--- config.mk ---
export PLATFORM = asap7
export DESIGN_NAME = csi2_tx_packetizer
export DESIGN_NICKNAME = d
export VERILOG_FILES = /design/src/rtl/csi2_tx_packetizer.sv
export SDC_FILE = /design/constraint.sdc
export NUM_CORES = 1
export LEC_CHECK = 0
export BUFFER_PORTS_ARGS = -buffer_cell BUFx2_ASAP7_75t_R
export CAP_MARGIN = 40
export CORE_MARGIN = 2
export CORE_UTILIZATION = 53
export CORNER = BC
export CTS_CLUSTER_SIZE = 24
export DETAILED_ROUTE_END_ITERATION = 16
export GPL_ROUTABILITY_DRIVEN = 0
export PLACE_DENSITY = 0.76
export SETUP_SLACK_MARGIN = 2.0
export SLEW_MARGIN = 40
export SYNTH_ARGS = -nofsm -noshare
export SYNTH_HDL_FRONTEND = slang
export SYNTH_SLANG_ARGS = --single-unit
--- constraint.sdc ---
# times in ps, capacitances in fF
create_clock -name clk_i -period 356 [get_ports clk_i]
set_input_delay 71.2 -clock clk_i [delete_from_list [all_inputs] [get_ports clk_i]]
set_output_delay 71.2 -clock clk_i [all_outputs]
set_load 5 [all_outputs]
--- src/rtl/csi2_tx_packetizer.sv ---
// -----------------------------------------------------------------------------
// csi2_tx_packetizer
//
// Purpose:
//   Wraps a packed RAW10 payload word stream into CSI-2 packets. Each input
//   frame becomes a Frame Start short packet, FRAME_LINES long packets
//   (header with ECC, LINE_BYTES of payload, CRC-16 word) and a Frame End
//   short packet. Payload words pass straight through with zero latency, and
//   all other words are decoded from FSM registers. Input lines that are too
//   short are zero-padded. Input lines that are too long are truncated. A
//   tuser that arrives mid-frame closes the current frame and starts a new one.
//
// Ports:
//   clk_i           single clock
//   rst_i           asynchronous assert, active-high reset
//   pkt_i_*         AXI4-Stream slave, payload words. First byte is in
//                   tdata[7:0]. tuser = first word of frame, tlast = last
//                   word of line.
//   pkt_o_*         AXI4-Stream master, CSI-2 words in the same byte order.
//                   tstrb marks valid bytes. tlast = last word of each packet.
//   line_len_err_o  one-cycle pulse on an input handshake that shows the
//                   line length differs from LINE_BYTES
//   sync_err_o      one-cycle pulse when tuser arrives inside a frame
// -----------------------------------------------------------------------------
module csi2_tx_packetizer #(
  parameter logic [7:0] DATA_TYPE   = 8'h2B,
  parameter int         LINE_BYTES  = 2400,
  parameter int         FRAME_LINES = 1080
) (
  input  logic        clk_i,
  input  logic        rst_i,
  input  logic [31:0] pkt_i_tdata,
  input  logic        pkt_i_tvalid,
  output logic        pkt_i_tready,
  input  logic        pkt_i_tuser,
  input  logic        pkt_i_tlast,
  output logic [31:0] pkt_o_tdata,
  output logic [3:0]  pkt_o_tstrb,
  output logic        pkt_o_tvalid,
  input  logic        pkt_o_tready,
  output logic        pkt_o_tlast,
  output logic        line_len_err_o,
  output logic        sync_err_o
);

  localparam int WORDS = LINE_BYTES / 4;
  localparam int WCW   = (WORDS > 1) ? $clog2(WORDS) : 1;
  localparam int LCW   = (FRAME_LINES > 1) ? $clog2(FRAME_LINES) : 1;

  localparam logic [WCW-1:0] LAST_WORD = WCW'(WORDS - 1);
  localparam logic [LCW-1:0] LAST_LINE = LCW'(FRAME_LINES - 1);

  // Short packets always carry WC = 0 (frame number 0), so both words are
  // fixed. The FE ECC over data 24'h000001 is 6'h07.
  localparam logic [31:0] FS_WORD = 32'h0000_0000;
  localparam logic [31:0] FE_WORD = 32'h0700_0001;

  localparam logic [2:0] S_IDLE    = 3'd0;
  localparam logic [2:0] S_FS      = 3'd1;
  localparam logic [2:0] S_HDR     = 3'd2;
  localparam logic [2:0] S_PAYLOAD = 3'd3;
  localparam logic [2:0] S_PAD     = 3'd4;
  localparam logic [2:0] S_DROP    = 3'd5;
  localparam logic [2:0] S_CRC     = 3'd6;
  localparam logic [2:0] S_FE      = 3'd7;

  // Each ECC bit is the XOR of the header data bits selected by its row of
  // this parity matrix. Row gi produces ECC bit gi.
  localparam logic [5:0][23:0] ECC_MASK = {
    24'hEFFC00,  // P5
    24'hDF03F0,  // P4
    24'hB8E38E,  // P3
    24'h749A6D,  // P2
    24'hF2555B,  // P1
    24'hF12CB7   // P0
  };

  // ---------------------------------------------------------------------------
  // Long packet header (constant for a given parameter set)
  // ---------------------------------------------------------------------------
  logic [23:0] hdr_data;
  logic [5:0]  hdr_ecc;
  logic [31:0] hdr_word;

  assign hdr_data = {16'(LINE_BYTES), DATA_TYPE};

  genvar gi;
  generate
    for (gi = 0; gi < 6; gi++) begin : g_ecc
      assign hdr_ecc[gi] = ^(hdr_data & ECC_MASK[gi]);
    end
  endgenerate

  assign hdr_word = {2'b00, hdr_ecc, hdr_data};

  // ---------------------------------------------------------------------------
  // CRC-16 (reflected 0x8408). The 32 bits are taken in byte order, LSB first,
  // which is simply ascending bit index of the packed word.
  // ---------------------------------------------------------------------------
  function automatic logic [15:0] crc16_word(input logic [15:0] crc_in,
                                             input logic [31:0] data);
    logic [15:0] c;
    c = crc_in;
    for (int b = 0; b < 32; b++) begin
      if (c[0] ^ data[b]) begin
        c = (c >> 1) ^ 16'h8408;
      end else begin
        c = c >> 1;
      end
    end
    return c;
  endfunction

  // ---------------------------------------------------------------------------
  // State
  // ---------------------------------------------------------------------------
  logic [2:0]     state_reg,    state_next;
  logic [WCW-1:0] word_cnt_reg, word_cnt_next;
  logic [LCW-1:0] line_cnt_reg, line_cnt_next;
  logic [15:0]    crc_reg,      crc_next;
  logic           in_frame_reg, in_frame_next;
  logic           restart_reg,  restart_next;

  logic        in_ready;
  logic        in_hs;
  logic        out_hs;
  logic        last_word;
  logic [15:0] crc_upd;

  assign last_word = (word_cnt_reg == LAST_WORD);
  assign in_hs     = pkt_i_tvalid && pkt_i_tready;
  assign out_hs    = pkt_o_tvalid && pkt_o_tready;

  // PAD feeds zeros into the CRC, while PAYLOAD feeds the live input word.
  assign crc_upd = crc16_word(crc_reg,
                              (state_reg == S_PAYLOAD) ? pkt_i_tdata : 32'h0);

  // ---------------------------------------------------------------------------
  // Output decode. Payload is a combinational pass-through. All other words
  // depend only on registers, so they hold steady while the sink stalls.
  // ---------------------------------------------------------------------------
  always_comb begin
    pkt_o_tdata    = 32'h0;
    pkt_o_tstrb    = 4'h0;
    pkt_o_tvalid   = 1'b0;
    pkt_o_tlast    = 1'b0;
    in_ready       = 1'b0;
    line_len_err_o = 1'b0;
    sync_err_o     = 1'b0;
    case (state_reg)
      S_IDLE: begin
        // Stray words outside a frame are swallowed. A tuser word waits here
        // and is consumed later as the first payload word.
        in_ready   = pkt_i_tvalid && !pkt_i_tuser && !in_frame_reg;
        sync_err_o = pkt_i_tvalid && pkt_i_tuser && in_frame_reg;
      end
      S_FS: begin
        pkt_o_tvalid = 1'b1;
        pkt_o_tdata  = FS_WORD;
        pkt_o_tstrb  = 4'hF;
        pkt_o_tlast  = 1'b1;
      end
      S_HDR: begin
        pkt_o_tvalid = 1'b1;
        pkt_o_tdata  = hdr_word;
        pkt_o_tstrb  = 4'hF;
      end
      S_PAYLOAD: begin
        pkt_o_tvalid = pkt_i_tvalid;
        pkt_o_tdata  = pkt_i_tdata;
        pkt_o_tstrb  = 4'hF;
        in_ready     = pkt_o_tready;
        // Either tlast arrived early or it is missing on the final word.
        line_len_err_o = pkt_i_tvalid && pkt_o_tready && (pkt_i_tlast != last_word);
      end
      S_PAD: begin
        pkt_o_tvalid = 1'b1;
        pkt_o_tstrb  = 4'hF;
      end
      S_DROP: begin
        in_ready = 1'b1;
      end
      S_CRC: begin
        pkt_o_tvalid = 1'b1;
        pkt_o_tdata  = {16'h0, crc_reg};
        pkt_o_tstrb  = 4'b0011;
        pkt_o_tlast  = 1'b1;
      end
      S_FE: begin
        pkt_o_tvalid = 1'b1;
        pkt_o_tdata  = FE_WORD;
        pkt_o_tstrb  = 4'hF;
        pkt_o_tlast  = 1'b1;
      end
      default: ;
    endcase
  end

  // Keep tready low for the whole reset, even if the source keeps tvalid high.
  assign pkt_i_tready = in_ready && !rst_i;

  // ---------------------------------------------------------------------------
  // Next-state logic
  // ---------------------------------------------------------------------------
  always_comb begin
    state_next    = state_reg;
    word_cnt_next = word_cnt_reg;
    line_cnt_next = line_cnt_reg;
    crc_next      = crc_reg;
    in_frame_next = in_frame_reg;
    restart_next  = restart_reg;
    case (state_reg)
      S_IDLE: begin
        if (pkt_i_tvalid) begin
          if (pkt_i_tuser && !in_frame_reg) begin
            state_next = S_FS;
          end else if (pkt_i_tuser && in_frame_reg) begin
            state_next   = S_FE;
            restart_next = 1'b1;
          end else if (in_frame_reg) begin
            state_next = S_HDR;
          end
        end
      end
      S_FS: begin
        if (out_hs) begin
          in_frame_next = 1'b1;
          line_cnt_next = '0;
          state_next    = S_HDR;
        end
      end
      S_HDR: begin
        if (out_hs) begin
          word_cnt_next = '0;
          crc_next      = 16'hFFFF;
          state_next    = S_PAYLOAD;
        end
      end
      S_PAYLOAD: begin
        if (in_hs) begin
          crc_next = crc_upd;
          if (last_word) begin
            state_next = pkt_i_tlast ? S_CRC : S_DROP;
          end else begin
            word_cnt_next = word_cnt_reg + 1'b1;
            if (pkt_i_tlast) begin
              state_next = S_PAD;
            end
          end
        end
      end
      S_PAD: begin
        if (out_hs) begin
          crc_next = crc_upd;
          if (last_word) begin
            state_next = S_CRC;
          end else begin
            word_cnt_next = word_cnt_reg + 1'b1;
          end
        end
      end
      S_DROP: begin
        if (in_hs && pkt_i_tlast) begin
          state_next = S_CRC;
        end
      end
      S_CRC: begin
        if (out_hs) begin
          if (line_cnt_reg == LAST_LINE) begin
            line_cnt_next = '0;
            state_next    = S_FE;
          end else begin
            line_cnt_next = line_cnt_reg + 1'b1;
            state_next    = S_IDLE;
          end
        end
      end
      S_FE: begin
        if (out_hs) begin
          in_frame_next = 1'b0;
          if (restart_reg) begin
            restart_next = 1'b0;
            state_next   = S_FS;
          end else begin
            state_next = S_IDLE;
          end
        end
      end
      default: state_next = S_IDLE;
    endcase
  end

  always_ff @(posedge clk_i or posedge rst_i) begin
    if (rst_i) begin
      state_reg    <= S_IDLE;
      word_cnt_reg <= '0;
      line_cnt_reg <= '0;
      crc_reg      <= 16'hFFFF;
      in_frame_reg <= 1'b0;
      restart_reg  <= 1'b0;
    end else begin
      state_reg    <= state_next;
      word_cnt_reg <= word_cnt_next;
      line_cnt_reg <= line_cnt_next;
      crc_reg      <= crc_next;
      in_frame_reg <= in_frame_next;
      restart_reg  <= restart_next;
    end
  end

endmodule

Yosys cells after proc, flatten, opt, wreduce, memory -nomap -nowiden
Cells that the tools add are included.

operators by class
  bitwise gates (word level) = 64
  $add $sub $neg = 2
  equal/unequal tests = 23
  reduce and logical (&&, ||, !) cells = 28
  muxes and demuxes = 78

operator list
  kind                     number
  $mux W16                 35
  $pmux W32 S4             1
  $not A2 Y3               32
  $pmux W16 S3             1
  $mux W3                  15
  $mux W10                 4
  $mux W11                 3
  $mux W32                 1
  $xor A1 B1 Y1            32
  $pmux W10 S3             1
  $pmux W3 S8              1
  $ne A2 B2 Y1 const B     11
  $pmux W11 S2             1
  $eq A3 B3 Y1 const B     4
  $logic_and A1 B1 Y1      12
  $add A11 B1 Y11 const B  1
  $eq A11 B11 Y1 const B   1
  $reduce_and A11 Y1       1
  $add A10 B1 Y10 const B  1
  $eq A10 B10 Y1 const B   1
  $reduce_or A5 Y1         2
  $mux W1                  9
  $pmux W4 S2              1
  $eq A3 B2 Y1 const B     2
  other kinds (15)         22

storage, ports and cells
  output and inout port bits = 41
  input port bits = 38
  flip-flop bits (word level) = 42
  word-level logic and storage cells = 201

Longest topological paths before layout
  word-level depth = 68
  gate-level depth with buffers = 14
  mapped depth without buffers = 11

Least setup slack after synthesis
OpenSTA, ideal clock, no wires.

  path kind = input-to-reg
  start point = in rst_i
  end point = reg word_cnt_reg[9]
  data required time = 341.3 ps
  library setup time = 14.7 ps
  buffers on the path = 0
  slack = -17.8 ps
  stages = 9
  data arrival time = 359.1 ps
  cell sequence = INVx1 -> AND4x1 -> AO21x1 -> AOI22x1 -> AO21x1 -> OR4x1 -> OR2x2 -> NOR3x1 -> AO21x1

between the ends
  longest elaborated chain between the ends = 5

RTL lines
  element                             line  text
  from (decl)                         31    input logic rst_i,
  $logic_not A1 Y1 (no source line)   n/a
  $logic_and A1 B1 Y1                 200   assign pkt_i_tready = in_ready && !rst_i;
  $logic_and A1 B1 Y1                 131   assign in_hs = pkt_i_tvalid && pkt_i_tready;
  $ne A2 B2 Y1 (no source line)       n/a
  $reduce_and A4 Y1 (no source line)  n/a
  to (signal assigned)                303   word_cnt_reg <= word_cnt_next;
  to (decl)                           118   logic [WCW-1:0] word_cnt_reg, word_cnt_next;

No other way between the ends.
A chain may end at the register's enable or synchronous reset.

Worst setup path in the final report
  start point = reg state_reg[0]
  end point = reg crc_reg[10]

between the ends
  longest elaborated chain between the ends = 44
  elaborated cells on any way between the ends = 96
  classes of those cells = eq/ne (10); mux (38); bitwise (41); reduce/logical (7)

RTL lines
  element                                                              line           text
  from (decl)                                                          117            logic [2:0] state_reg, state_next;
  from (signal assigned)                                               302            state_reg <= state_next;
  $eq A3 B2 Y1                                                         136, 150, 212
  $mux W32                                                             136            (state_reg == S_PAYLOAD) ? pkt_i_tdata : 32'h0);
  $xor A1 B1 Y1                                                        105            if (c[0] ^ data[b]) begin
  $mux W16 (4 in a row)                                                105
  $xor A1 B1 Y1 / $mux W16 (equally long branches)                     105
  $mux W16 (2 in a row)                                                105
  $mux W16 / $not A2 Y3 (equally long branches)                        n/a
  $mux W16                                                             105
  [18 not listed]                                                      n/a
  $mux W16 (tied with other cells)                                     105
  $mux W16 (4 in a row)                                                105
  $not A2 Y3 (no source line) / $xor A1 B1 Y1 (equally long branches)  n/a
  $mux W16 (4 in a row)                                                105
  $xor A1 B1 Y1                                                        105
  $mux W16                                                             105
  $mux W16, on equally long branches                                   253, 240
  $pmux W16 S3                                                         212            case (state_reg)
  to (signal assigned)                                                 305            crc_reg <= crc_next;
  to (decl)                                                            120            logic [15:0] crc_reg, crc_next;

Several ways; a longest one is shown, not always the timed one. The select of a mux whose other input is x is not followed.

==> flow_summary.toml <==
[cells_and_area]
syn_to_final_growth_pct = 19.12
nNetsFinal = 738
largest_register_ffs = 16
multi_input_area_sq_um = 49.40
seq_area_sq_um = 15.92
layout-drive-gt1-share = 0.4437
nFillCells = 664
n_antenna_cell = 0
final_area_sq_um = 83.12

[clocking]
clk_latency_ps = 42
htree_num_levels = 2
cts_tree = "built"
clockBufferDepth = 2
numClockSinks = 42
clk_pin_slew_ps = 19
numCtsBuffers = 5
root_buffer = "BUFx4"

[sta]
fin_ws_ps = -2.798
rsz0062_at_grt = "true"
final_hold_viol_count = 0
slew_headroom = 0.6638
fin_skew_ps = 3.024
finalMaxSlewViolations = 0
tightest_slew_ps = 107.6
fmax_ghz = 2.787
fin_crit_sh = 1.008
min_period_ps = 358.8
setup_viol_count_final = 1
fin_hold_ws_ps = 39.04
setup_tns_ps = -2.798

[die]
die-area_sq_um = 239.4
pin_count = 79
rows = 41
die_x_um = 15.47
die_h_um = 15.47
fp.coreArea_sq_um = 126.1
start_util = 0.5532

[yosys]
synth_compound_area_frac = 0.2837
yosysTopAreaCell = "DFFASRHQNx1"
synth.distinct_cells = 37
synth-adder-area-share = 0
yosys.area.top_type_share = 0.2282
netlist_area_sq_um = 69.78
ys_async_sr_fraction = 1.000
synthTopCellsByArea = "DFFASRHQNx1 (23%), XNOR2x2 (10%), AO21x1 (6.3%), OA21x2 (6.1%), AND3x1 (5.6%)"
ys_warn_count = 1
synthFlopType = "DFFASRHQNx1"
synth_common_cells = "AO21x1 (50), AND3x1 (45), INVx1 (45), XNOR2x2 (44)"
synth_seq_cells = 42
synth-simple-area-share = 0.2852
netlist_instances = 553
avgSynthCellArea_sq_um = 0.1262
ys_seq_area_frac = 0.2282
yosysMostFrequentCell = "AO21x1"
synthXorXnorAreaFrac = 0.1358
synth_comb_area_leader = "simple AND/OR/NAND/NOR gates"

[global_routing]
overflow = 0
grt.total_usage = 0.08663
grt_max_degree = 44
grt_pass1_wl_um = 2747
first_global_vias = 5361

[setup_path]
cp_max_fo = 10
arrival_ps = 388
required_ps = 385
critPathTopFamily = "compound AO/OA/AOI/OAI gates"
crit_path_end_kind = "register"
worst_path_most_repeated_cell = "OA211x2"
slowest_stage = "DFFASRHQNx1"
max_stage_delay_ps = 56
critPathLaunchType = "register"
path_class = "register to register"
crit_path_start = "state_reg[0]"
path_buf_inv = 0
r2r_start = "state_reg[0]"
worstPathCellList = "OR2x6 -> OR4x1 -> OA211x2 -> OA211x2 -> OR4x1 -> OA211x2 -> OA211x2 -> OA21x2 -> OA21x2 -> OA211x2 -> AOI221x1"

[route]
dr_total_vias = 5942
wire_per_inst_um = 2.285
totalWireLength_um = 1789
dr_wl_m4_um = 190
vias_per_cell = 7.589
m3WireLength_um = 932
drc = 0
wl_m2_um = 603
drt_iter0_drc = 129
first_pass_iters = 3
ant_nets = 0

[job]
max-cap-violations = 0

[worst_hold_path]
min-delay-path-class = "register to register"
hold_start = "crc_reg[12]"

[placement]
place_area_sq_um = 80.70
hpwl_um = 1442
port_buffers = 78

[status]
status = "finished with violations"
failed_checks = "setup timing"
==> cell type report <==
class,instances,area share
Multi-Input combinational cell,432,0.5943
Sequential cell,42,0.1915
Timing Repair Buffer,132,0.1307
Tap cell,82,0.02877
Inverter,45,0.02386
Tie cell,42,0.02210
Clock buffer,7,0.007893
Clock inverter,1,0.0008770
==> final timing paths <==
path | end | slack, ps | depth (start not counted)
setup / recovery | crc_reg[10] | -3 | 11
hold / removal | crc_reg[12] | 39 | 1
setup reg to reg | crc_reg[10] | -3 | 11
hold reg to reg | crc_reg[12] | 39 | 1
max in group asynchronous | crc_reg[14] | 242 | 3
min in group asynchronous | line_cnt_reg[3] | 62 | 3
==> cell families after synthesis <==
family | count (synthesis)
other cells | 1
flops | 42
compound gates | 169
simple gates | 204
buf+inv | 78
xor+xnor | 59
==> through the flow <==
| step | utilization | instances | setup slack [ps] |
|---|---|---|---|
| after global routing | 0.6590 | 783 | -9.826 |
| after global placement | 0.6398 | 760 | -0.4197 |
| after floorplan | - | 594 | -4.447 |
| after CTS | 0.6508 | 774 | -0.5482 |
| after detailed placement | 0.6398 | 760 | -5.066 |
| final | 0.6590 | 783 | -2.798 |
==> timing repair <==
item | CTS | global route
setup endpoints to repair | 11 | 14
pin swaps | 1 | 7
setup buffers | 6 | 8
gates cloned | 0 | 1
hold buffers | 0 | 0
resized for setup | 1 | 9
==> layer usage <==
| layer | track usage | share of wire |
|---|---|---|
| M5 | 0.02283 | 0.035 |
| M6 | 0 | 0 |
| M2 | 0.1942 | 0.34 |
| M4 | 0.01642 | 0.11 |
| M7 | 0 | 0 |
| M3 | 0.1846 | 0.52 |
==> placed cells by master, fill, tap and decap left out, types with 2 or more instances in the layout <==
master,count
AOI211x1,7
XOR2x2,14
AND5x1,2
AND2x2,29
AND4x1,14
NOR2x1,22
BUFx4,5
OA211x2,12
AO211x2,2
AOI22x1,10
OR3x1,26
AO21x2,6
AOI221x1,6
BUFx2,81
NOR2x2,2
OAI21x1,18
NAND2x1,19
AO31x2,3
BUFx6f,8
AOI21x1,6
AND3x1,44
OA31x2,2
AO32x1,6
NAND3x1,7
OA21x2,42
NOR3x1,13
OR4x1,13
DFFASRHQNx1,42
TIEHIx1,42
OAI22x1,3
BUFx3,45
AO21x1,44
OR2x2,10
XNOR2x2,44
INVx1,44
Power is not shown: default switching activity piles up to over one toggle a cycle in this logic, so the estimate is an artifact.
